File: src/rtl/hot_cold_pkg.sv
// -----------------------------------------------------------------------------
// hot_cold_pkg
// Shared types and constants for the hot-and-cold guessing game sequencer.
//   state_t      : controller states
//   bcd_t        : one BCD digit / key code
//   dist_t       : absolute distance between two-digit values (0..99)
//   KEY_CLEAR    : key code that clears the guess being entered
//   ATTEMPTS_MAX : saturation value of the attempts counter
//   is_digit()   : true for key codes 0..9
// -----------------------------------------------------------------------------
package hot_cold_pkg;

  typedef enum logic [2:0] {
    IDLE    = 3'd0,
    ENTER_T = 3'd1,
    ENTER_O = 3'd2,
    EVAL    = 3'd3,
    RESULT  = 3'd4,
    WIN     = 3'd5,
    LOSE    = 3'd6
  } state_t;

  typedef logic [3:0] bcd_t;
  typedef logic [6:0] dist_t;

  localparam bcd_t       KEY_CLEAR    = 4'hC;
  localparam logic [3:0] ATTEMPTS_MAX = 4'd15;

  function automatic logic is_digit(input bcd_t k);
    return (k <= 4'd9);
  endfunction

endpackage

File: src/rtl/hot_cold_game_ctrl_bcd_dist.sv
// -----------------------------------------------------------------------------
// bcd_dist
// Combinational absolute distance between two two-digit BCD numbers.
// Ports:
//   a_tens_i, a_ones_i : first number (BCD digits)
//   b_tens_i, b_ones_i : second number (BCD digits)
//   dist_o             : |a - b|, 0..99
// -----------------------------------------------------------------------------
module bcd_dist
  import hot_cold_pkg::*;
(
  input  bcd_t  a_tens_i,
  input  bcd_t  a_ones_i,
  input  bcd_t  b_tens_i,
  input  bcd_t  b_ones_i,
  output dist_t dist_o
);

  dist_t a_val_s;
  dist_t b_val_s;

  // Binary value of each pair; 7 bits hold 99 without overflow.
  assign a_val_s = ({3'b000, a_tens_i} * 7'd10) + {3'b000, a_ones_i};
  assign b_val_s = ({3'b000, b_tens_i} * 7'd10) + {3'b000, b_ones_i};

  assign dist_o = (a_val_s >= b_val_s) ? (a_val_s - b_val_s) : (b_val_s - a_val_s);

endmodule

File: src/rtl/hot_cold_game_ctrl.sv
// -----------------------------------------------------------------------------
// hot_cold_game_ctrl
// Game sequencer: latches a two-digit BCD target on stop_p, assembles keypad
// digits into two-digit guesses and scores each guess as correct / closer /
// farther relative to the previous guess.
//
// Optional feature: define HOT_COLD_GUESS_LIMIT_EN to end the game in LOSE once
// MAX_GUESSES wrong guesses have been evaluated. Without it, lose is tied 0.
//
// Ports:
//   clk, rst              : clock, synchronous active-high reset
//   stop_p                : pulse, freeze target (only in IDLE)
//   seed_tens, seed_ones  : free-running counter digits latched as target
//   key_valid, key_code   : debounced key pulse and value (0-9, 4'hC clear)
//   show                  : display target instead of guess
//   disp_tens, disp_ones  : SSD digits (registered)
//   counting              : high in IDLE
//   correct/closer/farther: score of the last evaluated guess
//   lose                  : guess budget exhausted
//   attempts              : evaluated guesses, saturating at 15
// -----------------------------------------------------------------------------
module hot_cold_game_ctrl
  import hot_cold_pkg::*;
#(
  parameter int MAX_GUESSES = 7
) (
  input  logic       clk,
  input  logic       rst,
  input  logic       stop_p,
  input  logic [3:0] seed_tens,
  input  logic [3:0] seed_ones,
  input  logic       key_valid,
  input  logic [3:0] key_code,
  input  logic       show,
  output logic [3:0] disp_tens,
  output logic [3:0] disp_ones,
  output logic       counting,
  output logic       correct,
  output logic       closer,
  output logic       farther,
  output logic       lose,
  output logic [3:0] attempts
);

`ifdef HOT_COLD_GUESS_LIMIT_EN
  localparam logic LIMIT_EN = 1'b1;
`else
  localparam logic LIMIT_EN = 1'b0;
`endif

  // Clamp to the counter range so the comparison stays 4 bits wide.
  localparam logic [3:0] GUESS_LIMIT = (MAX_GUESSES > 15) ? 4'd15 : MAX_GUESSES[3:0];

  state_t     state_q, state_d;
  bcd_t       tgt_t_q, tgt_t_d, tgt_o_q, tgt_o_d;
  bcd_t       g_t_q, g_t_d, g_o_q, g_o_d;
  dist_t      prev_q, prev_d;
  logic       first_q, first_d;
  logic       correct_q, correct_d;
  logic       closer_q, closer_d;
  logic       farther_q, farther_d;
  logic       lose_q, lose_d;
  logic [3:0] att_q, att_d;
  bcd_t       disp_t_q, disp_t_d, disp_o_q, disp_o_d;
  logic       counting_q, counting_d;

  dist_t      dist_s;
  logic       digit_s;
  logic       clear_s;

  assign digit_s = key_valid & is_digit(key_code);
  assign clear_s = key_valid & (key_code == KEY_CLEAR);

  bcd_dist u_dist (
    .a_tens_i (g_t_q),
    .a_ones_i (g_o_q),
    .b_tens_i (tgt_t_q),
    .b_ones_i (tgt_o_q),
    .dist_o   (dist_s)
  );

  // Next-state, scoring and display selection.
  always_comb begin
    state_d   = state_q;
    tgt_t_d   = tgt_t_q;
    tgt_o_d   = tgt_o_q;
    g_t_d     = g_t_q;
    g_o_d     = g_o_q;
    prev_d    = prev_q;
    first_d   = first_q;
    correct_d = correct_q;
    closer_d  = closer_q;
    farther_d = farther_q;
    lose_d    = lose_q;
    att_d     = att_q;

    case (state_q)
      IDLE: begin
        // Keys are ignored here, so stop_p wins over a same-cycle key.
        if (stop_p) begin
          tgt_t_d = seed_tens;
          tgt_o_d = seed_ones;
          state_d = ENTER_T;
        end else begin
          state_d = IDLE;
        end
      end
      ENTER_T, RESULT: begin
        // A digit here is always the tens digit of a fresh guess.
        if (digit_s) begin
          g_t_d   = key_code;
          g_o_d   = 4'd0;
          state_d = ENTER_O;
        end else if (clear_s) begin
          g_t_d   = 4'd0;
          g_o_d   = 4'd0;
          state_d = ENTER_T;
        end else begin
          state_d = state_q;
        end
      end
      ENTER_O: begin
        if (digit_s) begin
          g_o_d   = key_code;
          state_d = EVAL;
        end else if (clear_s) begin
          g_t_d   = 4'd0;
          g_o_d   = 4'd0;
          state_d = ENTER_T;
        end else begin
          state_d = ENTER_O;
        end
      end
      EVAL: begin
        correct_d = (dist_s == 7'd0);
        // The first guess has nothing to compare against.
        if (first_q) begin
          closer_d  = 1'b0;
          farther_d = 1'b0;
        end else begin
          closer_d  = (dist_s < prev_q);
          farther_d = (dist_s > prev_q);
        end
        prev_d  = dist_s;
        first_d = 1'b0;
        if (att_q == ATTEMPTS_MAX) begin
          att_d = att_q;
        end else begin
          att_d = att_q + 4'd1;
        end
        if (correct_d) begin
          state_d = WIN;
        end else if (LIMIT_EN && (att_d >= GUESS_LIMIT)) begin
          lose_d  = 1'b1;
          state_d = LOSE;
        end else begin
          state_d = RESULT;
        end
      end
      WIN:     state_d = WIN;
      LOSE:    state_d = LOSE;
      default: state_d = IDLE;
    endcase

    if (show) begin
      disp_t_d = tgt_t_d;
      disp_o_d = tgt_o_d;
    end else begin
      disp_t_d = g_t_d;
      disp_o_d = g_o_d;
    end
    counting_d = (state_d == IDLE);
  end

  // State and output registers with synchronous reset.
  always_ff @(posedge clk) begin
    if (rst) begin
      state_q    <= IDLE;
      tgt_t_q    <= 4'd0;
      tgt_o_q    <= 4'd0;
      g_t_q      <= 4'd0;
      g_o_q      <= 4'd0;
      prev_q     <= 7'd0;
      first_q    <= 1'b1;
      correct_q  <= 1'b0;
      closer_q   <= 1'b0;
      farther_q  <= 1'b0;
      lose_q     <= 1'b0;
      att_q      <= 4'd0;
      disp_t_q   <= 4'd0;
      disp_o_q   <= 4'd0;
      counting_q <= 1'b1;
    end else begin
      state_q    <= state_d;
      tgt_t_q    <= tgt_t_d;
      tgt_o_q    <= tgt_o_d;
      g_t_q      <= g_t_d;
      g_o_q      <= g_o_d;
      prev_q     <= prev_d;
      first_q    <= first_d;
      correct_q  <= correct_d;
      closer_q   <= closer_d;
      farther_q  <= farther_d;
      lose_q     <= lose_d;
      att_q      <= att_d;
      disp_t_q   <= disp_t_d;
      disp_o_q   <= disp_o_d;
      counting_q <= counting_d;
    end
  end

  assign disp_tens = disp_t_q;
  assign disp_ones = disp_o_q;
  assign counting  = counting_q;
  assign correct   = correct_q;
  assign closer    = closer_q;
  assign farther   = farther_q;
  assign lose      = lose_q;
  assign attempts  = att_q;

endmodule

File: config.mk
export PLATFORM = ihp-sg13g2
export DESIGN_NAME = hot_cold_game_ctrl
export DESIGN_NICKNAME = d
export VERILOG_FILES = /design/src/rtl/hot_cold_pkg.sv /design/src/rtl/hot_cold_game_ctrl_bcd_dist.sv /design/src/rtl/hot_cold_game_ctrl.sv
export SDC_FILE = /design/constraint.sdc
export NUM_CORES = 1
export LEC_CHECK = 0
export BUFFER_PORTS_ARGS = -buffer_cell sg13g2_buf_2
export CAP_MARGIN = 40
export CORE_ASPECT_RATIO = 2
export CORE_MARGIN = 18
export CORE_UTILIZATION = 60
export DETAILED_ROUTE_END_ITERATION = 16
export PLACE_DENSITY_LB_ADDON = 0.15
export SLEW_MARGIN = 20
export SYNTH_ARGS = -nofsm -noshare
export SYNTH_HDL_FRONTEND = slang
export SYNTH_SLANG_ARGS = --single-unit
File: constraint.sdc
create_clock -name clk -period 4.7 [get_ports clk]
set_input_delay 0.94 -clock clk [delete_from_list [all_inputs] [get_ports clk]]
set_output_delay 0.94 -clock clk [all_outputs]
set_load 0.01 [all_outputs]
After elaboration in Yosys (flattened, before gate mapping)
Index checks and enable logic that the tools add are counted.
{"block": "totals", "wordCells": 65, "reg_bits": 43, "in_bits": 17}
{"block": "op_classes", "add_sub_neg": 5, "n_eq_ne": 8, "n_reduce_logical": 5, "mul": 2, "bitwise_logic": 3, "muxes": 24, "magnitude_cmp": 4}
{"cell": "2-to-1 mux 4 bit", "count": 12}
{"cell": "case mux 3 bit (6 select lines)", "count": 1}
{"cell": "case mux 4 bit (2 select lines)", "count": 2}
{"cell": "adder 7 x 4 -> 7 bit", "count": 2}
{"cell": "subtractor 7 bit", "count": 2}
{"cell": "multiplier 4 x 3 -> 6 bit, second input constant", "count": 2}
{"cell": "== test 3 bit, second input constant", "count": 3}
{"cell": "== test 4 bit, second input constant", "count": 2}
{"cell": "greater-or-equal comparator 7 bit", "count": 1}
{"cell": "greater-than comparator 7 bit", "count": 1}
{"cell": "logical NOT 7 bit", "count": 1}
{"cell": "less-than comparator 7 bit", "count": 1}
{"cell": "2-to-1 mux 7 bit", "count": 1}
{"cell": "== test 3 x 2 -> 1 bit, second input constant", "count": 2}
{"cell": "logical NOT 3 bit", "count": 2}
{"cell": "2-to-1 mux 3 bit", "count": 2}
{"cell": "adder 4 x 1 -> 4 bit, second input constant", "count": 1}
{"cell": "<= comparator 4 bit, second input constant", "count": 1}
{"cell": "2-to-1 mux 1 bit", "count": 4}
{"cell": "2-to-1 mux 2 bit", "count": 2}
{"cell": "== test 3 x 1 -> 1 bit, second input constant", "count": 1}
{"cell": "bitwise AND 1 bit", "count": 2}
{"cell": "AND reduction 2 bit", "count": 1}
{"cell": "OR reduction 2 bit", "count": 1}
{"cell": "inverter 1 bit", "count": 1}

Longest topological paths before layout
Gate-level depths: netlist of the first run.
{"block": "logic_depth", "word_depth": 8, "depth_mapped": 19, "mapped_depth_nobuf": 14}

Modules after synthesis
Synthesis of the first run repeated with hierarchy kept, for this count alone.
{"block": "hier_totals", "cells_unflattened": 438, "area_unflattened_um2": 6115.9}
{"mod": "hot_cold_game_ctrl", "cells_per_inst": 239, "area_per_inst_um2": 4035.0, "seq_area_each_um2": 2106.5, "instances": 1}
{"mod": "bcd_dist", "cells_per_inst": 199, "area_per_inst_um2": 2080.9, "seq_area_each_um2": 0.0, "instances": 1}

Least setup slack after synthesis of the first run
Ideal clock, no wire load.
{"block": "synth_path", "kind": "flip-flop to flip-flop", "start": "register g_t_q[0]", "end": "register closer_q, in the netlist closer", "setup_time_ps": 118, "synth_period_minus_slack_ps": 2527, "setup_slack_ps": 2173, "arrival_ps": 2409, "path_stages_with_launch": 17, "cell_sequence": "dfrbpq_1 -> buf_16 -> xor2_1 -> a21oi_2 -> o21ai_1 -> a221oi_1 -> o21ai_1 -> a221oi_1 -> nand2b_1 -> nand4_1 -> buf_8 -> mux2_1 -> xor2_1 -> a22oi_1 -> or4_1 -> a221oi_1 -> a21o_1"}
{"block": "synth_between", "elab_chain_len": 6}
{"element": "from (decl)", "line": "hot_cold_game_ctrl.sv:56", "rtl": "bcd_t g_t_q, g_t_d, g_o_q, g_o_d;"}
{"element": "from (signal assigned)", "line": "hot_cold_game_ctrl.sv:197", "rtl": "g_t_q <= g_t_d;"}
{"element": "multiplier 4 x 3 -> 6 bit (*)", "line": "hot_cold_game_ctrl_bcd_dist.sv:23", "rtl": "assign a_val_s = ({3'b000, a_tens_i} * 7'd10) + {3'b000, a_ones_i};"}
{"element": "adder 7 x 4 -> 7 bit (*)", "line": "hot_cold_game_ctrl_bcd_dist.sv:23"}
{"element": "subtractor 7 bit / greater-or-equal comparator 7 bit (equally long branches)", "line": "hot_cold_game_ctrl_bcd_dist.sv:26", "rtl": "assign dist_o = (a_val_s >= b_val_s) ? (a_val_s - b_val_s) : (b_val_s - a_val_s);"}
{"element": "2-to-1 mux 7 bit (*)", "line": "hot_cold_game_ctrl_bcd_dist.sv:26"}
{"element": "less-than comparator 7 bit (*)", "line": "hot_cold_game_ctrl.sv:141", "rtl": "closer_d = (dist_s < prev_q);"}
{"element": "2-to-1 mux 1 bit (*)", "line": "hot_cold_game_ctrl.sv:137", "rtl": "if (first_q) begin"}
{"element": "to (signal assigned)", "line": "hot_cold_game_ctrl.sv:202", "rtl": "closer_q <= closer_d;"}
{"element": "to (decl)", "line": "hot_cold_game_ctrl.sv:60", "rtl": "logic closer_q, closer_d;"}
Mark *: on every way between the ends. The rest lies on a longest branch, timed or not.
A chain may end at the register's enable or synchronous reset.

Worst setup path in the final report of the first run
{"block": "layout_path", "start": "register tgt_t_q[2]", "end": "register closer_q, in the netlist closer"}
{"block": "layout_between", "elab_chain_len": 6}
{"element": "from (decl)", "line": "hot_cold_game_ctrl.sv:55", "rtl": "bcd_t tgt_t_q, tgt_t_d, tgt_o_q, tgt_o_d;"}
{"element": "from (signal assigned)", "line": "hot_cold_game_ctrl.sv:195", "rtl": "tgt_t_q <= tgt_t_d;"}
{"element": "multiplier 4 x 3 -> 6 bit (*)", "line": "hot_cold_game_ctrl_bcd_dist.sv:24", "rtl": "assign b_val_s = ({3'b000, b_tens_i} * 7'd10) + {3'b000, b_ones_i};"}
{"element": "adder 7 x 4 -> 7 bit (*)", "line": "hot_cold_game_ctrl_bcd_dist.sv:24"}
{"element": "subtractor 7 bit / greater-or-equal comparator 7 bit (equally long branches)", "line": "hot_cold_game_ctrl_bcd_dist.sv:26"}
{"element": "2-to-1 mux 7 bit (*)", "line": "hot_cold_game_ctrl_bcd_dist.sv:26"}
{"element": "less-than comparator 7 bit (*)", "line": "hot_cold_game_ctrl.sv:141"}
{"element": "2-to-1 mux 1 bit (*)", "line": "hot_cold_game_ctrl.sv:137"}
Marks and branches as above.

==> results of run 1 <==
-- worst max-delay path, cell delays in order (launching register included) --
cell and delay, ns:
dfrbpq_1 0.20, buf_1 0.16, nand2b_1 0.12, a21oi_1 0.08, nor3_1 0.21, buf_1 0.21, xnor2_1 0.30, a221oi_1 0.19
nand2b_1 0.07, nand4_1 0.16, mux2_1 0.18, xor2_1 0.20, a22oi_1 0.13, or4_1 0.22, a221oi_1 0.19, a21o_1 0.15
-- Yosys cell counts, drive strengths merged, types with 13 or more instances --
| library cell | count | share of area |
|---|---|---|
| o21ai | 23 | 0.033 |
| a21oi | 44 | 0.064 |
| dfrbpq | 43 | 0.33 |
| nor2 | 63 | 0.073 |
| and2 | 15 | 0.021 |
| nand2 | 35 | 0.040 |
| xnor2 | 18 | 0.041 |
| a22oi | 15 | 0.026 |
| xor2 | 13 | 0.030 |
| a21o | 13 | 0.026 |
| inv | 14 | 0.012 |
| buf | 38 | 0.064 |
| nor3 | 22 | 0.032 |
| nor2b | 25 | 0.036 |
-- layout make-up --
type,instances,area (um^2),area share
multi-input combinational,369,3730,0.536
sequential,43,2110,0.303
timing repair buffer,59,486,0.0699
tie,44,319,0.0459
clock buffer,9,212,0.0305
inverter,14,76.2,0.0110
clock inverter,5,27.2,0.00391
-- worst max-delay path by stage --
stage	from	to	slack, ns	depth (start not counted)
3_5_place_dp	tgt_t_q[2]	closer	1.86	15
6_report	tgt_t_q[2]	closer	1.81	15
5_1_grt	tgt_t_q[2]	closer	1.58	15
4_1_cts	tgt_t_q[2]	closer	1.84	15
3_3_place_gp	tgt_t_q[2]	closer	1.95	15
2_1_floorplan	g_t_q[0]	closer	2.17	16
-- power groups by stage --
stage                     registers (mW)  logic, mW  clock network, mW
after CTS                          0.522      0.238              0.244
after global placement             0.526      0.231                  0
after floorplan                    0.522      0.205                  0
final                              0.522      0.241              0.239
after global routing               0.523      0.266              0.258
after detailed placement           0.526      0.236                  0
-- per-stage QoR --
stage,hold slack [ns],instance area [um^2]
after floorplan,0.293,6640
after global placement,0.293,6720
after detailed placement,0.302,6720
after CTS,0.305,6950
after global routing,0.318,6950
final,0.296,6950
-- cells by family after synthesis --
kind of cell,after synthesis
buffers and inverters,52
DFF,43
AOI/OAI and AO/OA,106
other,2
xor gates and xnor gates,31
muxes,13
and+or+nand+nor,219
-- flip-flops by register name, indices dropped and copies added, names as in the netlist --
register and flops:
state_q 3, farther 1, tgt_o_q 4, closer 1, prev_q 7, correct 1, g_t_q 4, attempts 4
tgt_t_q 4, disp_tens 4, disp_ones 4, g_o_q 4, first_q 1, counting 1
-- routing by layer --
layer	GRT usage	wire length, um	vias to the layer above
Metal1	-	-	1740
Metal2	0.251	6960	1432
Metal3	0.0960	3800	83
Metal4	0	405	0
Metal5	0	0	-
==> results.json, run 1 <==
{
  "synth_compound_area_frac": 0.174,
  "clock.fmax_ghz": 0.346,
  "cap_violations": 0,
  "slew_violations": 0,
  "reg2reg_from": "tgt_t_q[2]",
  "whs_path_depth": 2,
  "clock_power_share": 0.238,
  "path_max_fanout": 8,
  "tightestPinTransition_ns": 0.507,
  "first_global_vias": 3074,
  "pin_count": 34,
  "yosys.area_share.simple": 0.303,
  "drtAntennaViolNets": 0,
  "initial_core_util": 0.612,
  "hold_path.startpoint": "farther",
  "syn_to_final_growth_pct": 9.86,
  "required_ns": 4.75,
  "detail_route.wl_per_cell_um": 20.6,
  "drv_fanout": 0,
  "die_area_um2": 19700,
  "layout-drive-gt1-share": 0.0810,
  "dr.pass1.iters": 5,
  "io_buffers": 32,
  "critPathKind": "register to register",
  "dp_hpwl_mm": 9.08,
  "worstHoldEndpoint": "farther",
  "synth_cells": 466,
  "cts_resized": 0,
  "diodes": 0,
  "endpoint_kind": "register",
  "core_area_um2": 10300,
  "fin_util": 0.672,
  "grtUsageTotal": 0.0814,
  "postCtsSetupRepairBufs": 0,
  "total_power_mw": 1.00,
  "drc": 0,
  "place_ws_ns": 1.86,
  "viasPerCell": 5.99,
  "finClkSkew_ns": 0.00405,
  "wirelength_mm": 11.2,
  "via_count": 3255,
  "fin_crit_ns": 2.89,
  "hold_viol": 0,
  "die_h_um": 181,
  "nets": 557,
  "root_buffer": "buf_8",
  "synth_area_um2": 6330,
  "antenna_found_initial": 0,
  "postSynthAreaPerCell_um2": 13.6,
  "fin_crit_sh": 0.614,
  "synth_comb_area_leader": "simple AND/OR/NAND/NOR gates",
  "taps": 0,
  "clk_pin_slew_ns": 0.03,
  "cts_tree": "built",
  "synth_warnings": 1,
  "muxShareOfSynthArea": 0.0404,
  "slew_headroom": 0.798,
  "power.leakage_nw": 238,
  "p_sw_frac": 0.241,
  "clock_latency_ns": 0.17,
  "status": "completed",
  "intPower_mw": 0.759,
  "final_common_cell": "nor2_1",
  "irDropWorstVdd_uv": 1500,
  "die_w_um": 109,
  "gp_congestion": 0.501,
  "arrival_ns": 2.94,
  "finalSetupViolCount": 0,
  "cts_buffer_depth": 2,
  "rr_endpoint": "closer",
  "fin_cells": 543,
  "rows": 38,
  "clock_sinks": 43,
  "postCtsHoldBufs": 0,
  "ys_seq_elements": 43,
  "yosysSeqAreaShare": 0.333,
  "worst_hold_path_type": "register to register",
  "grt_max_degree": 9,
  "rsz0062_at_grt": "no",
  "fin_ws_ns": 1.81,
  "h-tree-depth": 3,
  "cts-buffers-inserted": 9,
  "grt_overflow_total": 0,
  "powerDensity_nw_per_um2": 144,
  "crit_path_start_kind": "register",
  "ys_types": 36,
  "drt_iter0_drc": 187,
  "seq_power_share": 0.521,
  "r2r_cells": 15,
  "synth-main-ff-cell": "dfrbpq_1",
  "combPwrFrac": 0.241,
  "setup_tns_ns": 0,
  "placed_cells": 529,
  "final_cell_mix": "62 x nor2_1, 43 x a21oi_1, 43 x dfrbpq_1, 43 x tiehi, 35 x nand2_1",
  "r2r_slack_ns": 1.81,
  "grt_first_pass_wirelength_mm": 18.3,
  "power.switching_mw": 0.242,
  "synth-xor-area-share": 0.0711,
  "fillers": 558
}
Note: power is estimated with default switching activity, not from simulation.
==> run 2: changes to the inputs <==
- ABC_AREA: not set -> 1
- clock period: 4.7 -> 2.95 ns (I/O delays scaled with it)
==> results.json, run 2 <==
{
  "wirelength_mm": 10.6,
  "initial_core_util": 0.612,
  "via_count": 3082,
  "path_cells": "nand2_2 > o21ai_1 > nand2_2 > nand2_2 > nand3_1 > nand2_1 > xnor2_1 > nor2_1 > nor2_2 > nand2_2 > nand2_2 > nand2b_1 > nand3_1 > nand2_1 > nand2_1 > nand2_1 > nor2_1 > nand2_1 > nor2_1 > nor2b_1 > nand2_2 > a21oi_2",
  "place_ws_ns": 0.641,
  "setup_tns_ns": 0,
  "irDropWorstVdd_uv": 3170,
  "ys_top_cells_by_count": "93 x nand2_1, 58 x inv_1, 58 x nor2_1, 43 x dfrbpq_1, 37 x nand3_1",
  "slowest_stage": "dfrbpq_1",
  "yosysSeqAreaShare": 0.371,
  "total_power_mw": 1.47,
  "die_w_um": 105,
  "ys_seq_elements": 43,
  "rr_endpoint": "farther",
  "fin_util": 0.687,
  "metal4_length_um": 877,
  "fin_crit_sh": 0.779,
  "fin_cells": 548,
  "tightestPinTransition_ns": 0.341,
  "rsz0062_at_grt": "no",
  "worst_hold_path_type": "register to register",
  "drt_iter0_drc": 281,
  "dr_wl_metal3_mm": 3.12,
  "drtAntennaViolNets": 0,
  "yosys-top-cells-area": "dfrbpq_1 37%, nand2_1 12%, nor2_1 7.4%, nand3_1 5.9%, inv_1 5.6%",
  "io_buffers": 32,
  "fin_crit_ns": 2.30,
  "dp_hpwl_mm": 8.95,
  "core_area_um2": 9280,
  "die_area_um2": 18200,
  "fillers": 514,
  "drv_fanout": 0,
  "worstHoldEndpoint": "closer",
  "whs_path_depth": 2,
  "clock_latency_ns": 0.24,
  "cts_resized": 0,
  "finalSetupViolCount": 0,
  "pin_count": 34,
  "status": "completed",
  "synth-main-ff-cell": "dfrbpq_1",
  "hold_path.startpoint": "closer",
  "crit_path_frequent_cell": "nand2_2",
  "gp_congestion": 0.488,
  "synth.top_cell.area_share": 0.371,
  "r2r_cells": 22,
  "viasPerCell": 5.62,
  "path_max_fanout": 8,
  "die_h_um": 174,
  "antenna_found_initial": 0,
  "required_ns": 3.07,
  "grt_first_pass_wirelength_mm": 17.2,
  "yosys.area_share.simple": 0.360,
  "muxShareOfSynthArea": 0,
  "synth_comb_area_leader": "simple AND/OR/NAND/NOR gates",
  "drt-metal2-wl_mm": 6.61,
  "first_global_vias": 2816,
  "rows": 36,
  "h-tree-depth": 3,
  "crit_family": "simple AND/OR/NAND/NOR gates",
  "yosysTopAreaCell": "dfrbpq_1",
  "arrival_ns": 2.42,
  "clk_pin_slew_ns": 0.05,
  "largest_register_ffs": 7,
  "power.leakage_nw": 202,
  "postSynthAreaPerCell_um2": 12.3,
  "final_cell_area_um2": 6370,
  "holdWs_ns": 0.321,
  "diodes": 0,
  "syn_to_final_growth_pct": 12.2,
  "clock.fmax_ghz": 0.435,
  "ys_types": 30,
  "detail_route.wl_per_cell_um": 19.4,
  "postCtsSetupRepairBufs": 0,
  "synth_warnings": 1,
  "synth_cells": 462,
  "postCtsHoldBufs": 0,
  "critPathKind": "register to register",
  "r2r_slack_ns": 0.65,
  "placed_cells": 534,
  "slew_headroom": 0.864,
  "cts_tree": "built",
  "slew_violations": 0,
  "final_common_cell": "nand2_1",
  "crit_path_start_kind": "register",
  "grt_max_degree": 9,
  "endpoint_kind": "register",
  "fin_ws_ns": 0.652,
  "cap_violations": 0,
  "critPathMaxStageDelay_ns": 0.27,
  "synth_compound_area_frac": 0.136,
  "grtUsageTotal": 0.0859,
  "synth-xor-area-share": 0.0460,
  "drc": 0,
  "final_cell_mix": "93 x nand2_1, 63 x inv_1, 58 x nor2_1",
  "dr.pass1.iters": 4,
  "layout-drive-gt1-share": 0.141,
  "nets": 562,
  "synth_area_um2": 5680,
  "taps": 0,
  "top_register": "prev_q",
  "hold_viol": 0,
  "place_area_um2": 6210,
  "startpoint": "g_t_q[0]",
  "root_buffer": "buf_4",
  "cts-buffers-inserted": 9,
  "finClkSkew_ns": 0.0137,
  "cts_buffer_depth": 2,
  "path_buf_inv": 0,
  "clock_sinks": 43,
  "grt_overflow_total": 0,
  "powerDensity_nw_per_um2": 231,
  "yosysMostFrequentCell": "nand2_1",
  "reg2reg_from": "g_t_q[0]"
}
## run 2: cell families (layout without fill, tap and decap cells)
kind of cell,count (synthesis),in the layout
compound gates,78,78
xor+xnor,18,18
buf+inv,74,118
flops,43,43
other cells,2,44
simple gates,247,247
## run 2: worst max path at each step
stage / cells past startpoint / slack (ns) / endpoint
floorplan: 24 / 1.07 / farther
global placement: 22 / 0.74 / farther
detailed placement: 22 / 0.64 / farther
CTS: 22 / 0.64 / farther
global route: 23 / 0.40 / farther
finish: 22 / 0.65 / farther
## run 2: area by class of cell
cell class	count	area (um^2)	share of cell area
Sequential cell	43	2110	0.331
Timing Repair Buffer	44	377	0.0592
Clock buffer	9	131	0.0205
Tie cell	44	319	0.0501
Clock inverter	5	27.2	0.00427
Inverter	60	330	0.0518
Multi-Input combinational cell	343	3080	0.483
## run 2: worst min-delay path: stages, from the launching register on
cell and delay [ns]:
dfrbpq_1 0.19, nand2_1 0.04, a21oi_1 0.06
## run 2: routing by layer
layer	global-route usage	vias up	part of all wire
Metal5	0	-	0
Metal4	0.00389	0	0.083
Metal3	0.0913	146	0.29
Metal2	0.269	1309	0.62
Metal1	-	1627	-
## run 2: power by group
part	switching (mW)	internal [mW]
clock network	0.139	0.117
logic	0.250	0.139
registers	0.0120	0.815
total	0.402	1.07
==> run 3: changes to the inputs <==
- CORE_UTILIZATION: 60 -> 54
- clock period: 2.95 -> 2.1 ns (I/O delays scaled with it)
==> results.json, run 3 (synthesis results as in run 2) <==
{
  "status": "complete, but fails checks",
  "violations": "negative setup slack",
  "arrival_ns": 2.20,
  "crit_path_frequent_cell": "nand2_2",
  "seq_power_share": 0.490,
  "grt_max_degree": 9,
  "slew_violations": 0,
  "detail_route.wl_per_cell_um": 19.3,
  "hold_path.startpoint": "farther",
  "wirelength_mm": 11.5,
  "finalSetupViolCount": 2,
  "die_area_um2": 19600,
  "critPathMaxStageDelay_ns": 0.22,
  "place_area_um2": 6400,
  "diodes": 0,
  "first_global_vias": 3024,
  "drtAntennaViolNets": 0,
  "required_ns": 2.14,
  "dp_hpwl_mm": 9.20,
  "clock_sinks": 43,
  "taps": 0,
  "clk_pin_slew_ns": 0.03,
  "nets": 609,
  "path_cells": "nand2_2 > o21ai_1 > nand2_2 > buf_1 > nand3_1 > nand2_2 > nand2_2 > nand2_2 > nand3_1 > nand3_1 > nand2_2 > nand2_2 > buf_8 > nand2_2 > nand3_1 > nand3b_1 > nand2_1 > nor2_1 > nor2b_1 > nand2_2 > nand3_1 > a21oi_1",
  "clock_power_share": 0.227,
  "drt-metal2-wl_mm": 7.33,
  "top_register": "prev_q",
  "viasPerCell": 5.39,
  "fin_cells": 595,
  "slowest_stage": "dfrbpq_2",
  "clock_latency_ns": 0.17,
  "grt_overflow_total": 0,
  "rsz0062_at_grt": "yes",
  "gp_congestion": 0.490,
  "fin_ws_ns": -0.0663,
  "pin_count": 34,
  "final_cell_area_um2": 6970,
  "power.leakage_nw": 242,
  "postCtsHoldBufs": 0,
  "die_w_um": 108,
  "dr_wl_metal3_mm": 3.24,
  "grtUsageTotal": 0.0838,
  "metal4_length_um": 919,
  "cts_tree": "built",
  "syn_to_final_growth_pct": 22.8,
  "final_cell_mix": "71 x nand2_1, 62 x inv_1, 52 x buf_1",
  "multiInputGateArea_um2": 3200,
  "critPathKind": "register to register",
  "initial_core_util": 0.549,
  "h-tree-depth": 3,
  "fin_util": 0.674,
  "total_power_mw": 2.39,
  "placed_cells": 560,
  "root_buffer": "buf_8",
  "core_area_um2": 10300,
  "drv_fanout": 0,
  "place_ws_ns": -0.108,
  "hold_viol": 0,
  "fin_crit_ns": 2.17,
  "power.switching_mw": 0.645,
  "tightestPinTransition_ns": 0.342,
  "cap_violations": 0,
  "via_count": 3206,
  "worst_hold_path_type": "register to register",
  "clock.fmax_ghz": 0.462,
  "fin_crit_sh": 1.03,
  "irDropWorstVdd_uv": 5280,
  "p_sw_frac": 0.270,
  "die_h_um": 181,
  "powerDensity_nw_per_um2": 343,
  "combPwrFrac": 0.283,
  "endpoint_kind": "register",
  "rows": 38,
  "layout-drive-gt1-share": 0.208,
  "drc": 0,
  "startpoint": "tgt_t_q[0]",
  "slew_headroom": 0.864,
  "crit_path_start_kind": "register",
  "antenna_found_initial": 0,
  "final_common_cell": "nand2_1",
  "fillers": 570,
  "dr.pass1.iters": 4,
  "drt_iter0_drc": 242,
  "finClkSkew_ns": 0.00424,
  "cts-buffers-inserted": 9,
  "largest_register_ffs": 7,
  "io_buffers": 32,
  "grt_first_pass_wirelength_mm": 18.4,
  "path_max_fanout": 6,
  "ff_latch_area_um2": 2120,
  "intPower_mw": 1.75,
  "cts_buffer_depth": 2,
  "reg2reg_from": "tgt_t_q[0]"
}
[run 3: cell type report]
class                      instances  area share
sequential                        43       0.304
clock inverter                     5     0.00391
multi-input combinational        343       0.459
timing repair buffer              91       0.109
inverter                          60      0.0476
clock buffer                       9      0.0305
tie                               44      0.0458
[run 3: worst paths after layout]
kind         slack [ns]      end  cells after the start
min reg2reg        0.31  farther                      2
max               -0.07   closer                     22
max reg2reg       -0.07   closer                     22
min                0.31  farther                      2
[run 3: metal layers]
layer   track usage  vias up  share of wire
Metal5            0        -              0
Metal4      0.00755        0          0.080
Metal3       0.0892      125           0.28
Metal2        0.265     1357           0.64
Metal1            -     1724              -
[run 3: metrics by stage]
| stage | setup TNS (ns) | hold WS, ns |
|---|---|---|
| global route | -0.408 | 0.334 |
| finish | -0.102 | 0.314 |
| floorplan | 0 | 0.291 |
| global placement | -0.0206 | 0.294 |
| CTS | 0 | 0.317 |
| detailed placement | -0.208 | 0.296 |
[run 3: power groups by stage]
stage / clock (mW) / combinational (mW) / sequential, mW
floorplan: 0 / 0.432 / 1.17
global placement: 0 / 0.575 / 1.18
finish: 0.544 / 0.676 / 1.17
global route: 0.587 / 0.759 / 1.17
CTS: 0.561 / 0.616 / 1.17
detailed placement: 0 / 0.590 / 1.18
[run 3: timing repair]
item / 4_1_cts / 5_1_grt
resized for setup: 13 / 34
pin swaps: 7 / 35
setup buffers: 7 / 14
endpoints found under the setup margin: 2 / 2
[run 3: critical path: cells and delay by family, from the launching register on]
| family | cells | cell delay [ns] |
|---|---|---|
| buffers and inverters | 2 | 0.20 |
| and+or+nand+nor | 18 | 1.35 |
| AOI/OAI and AO/OA | 2 | 0.27 |
| DFF | 1 | 0.22 |
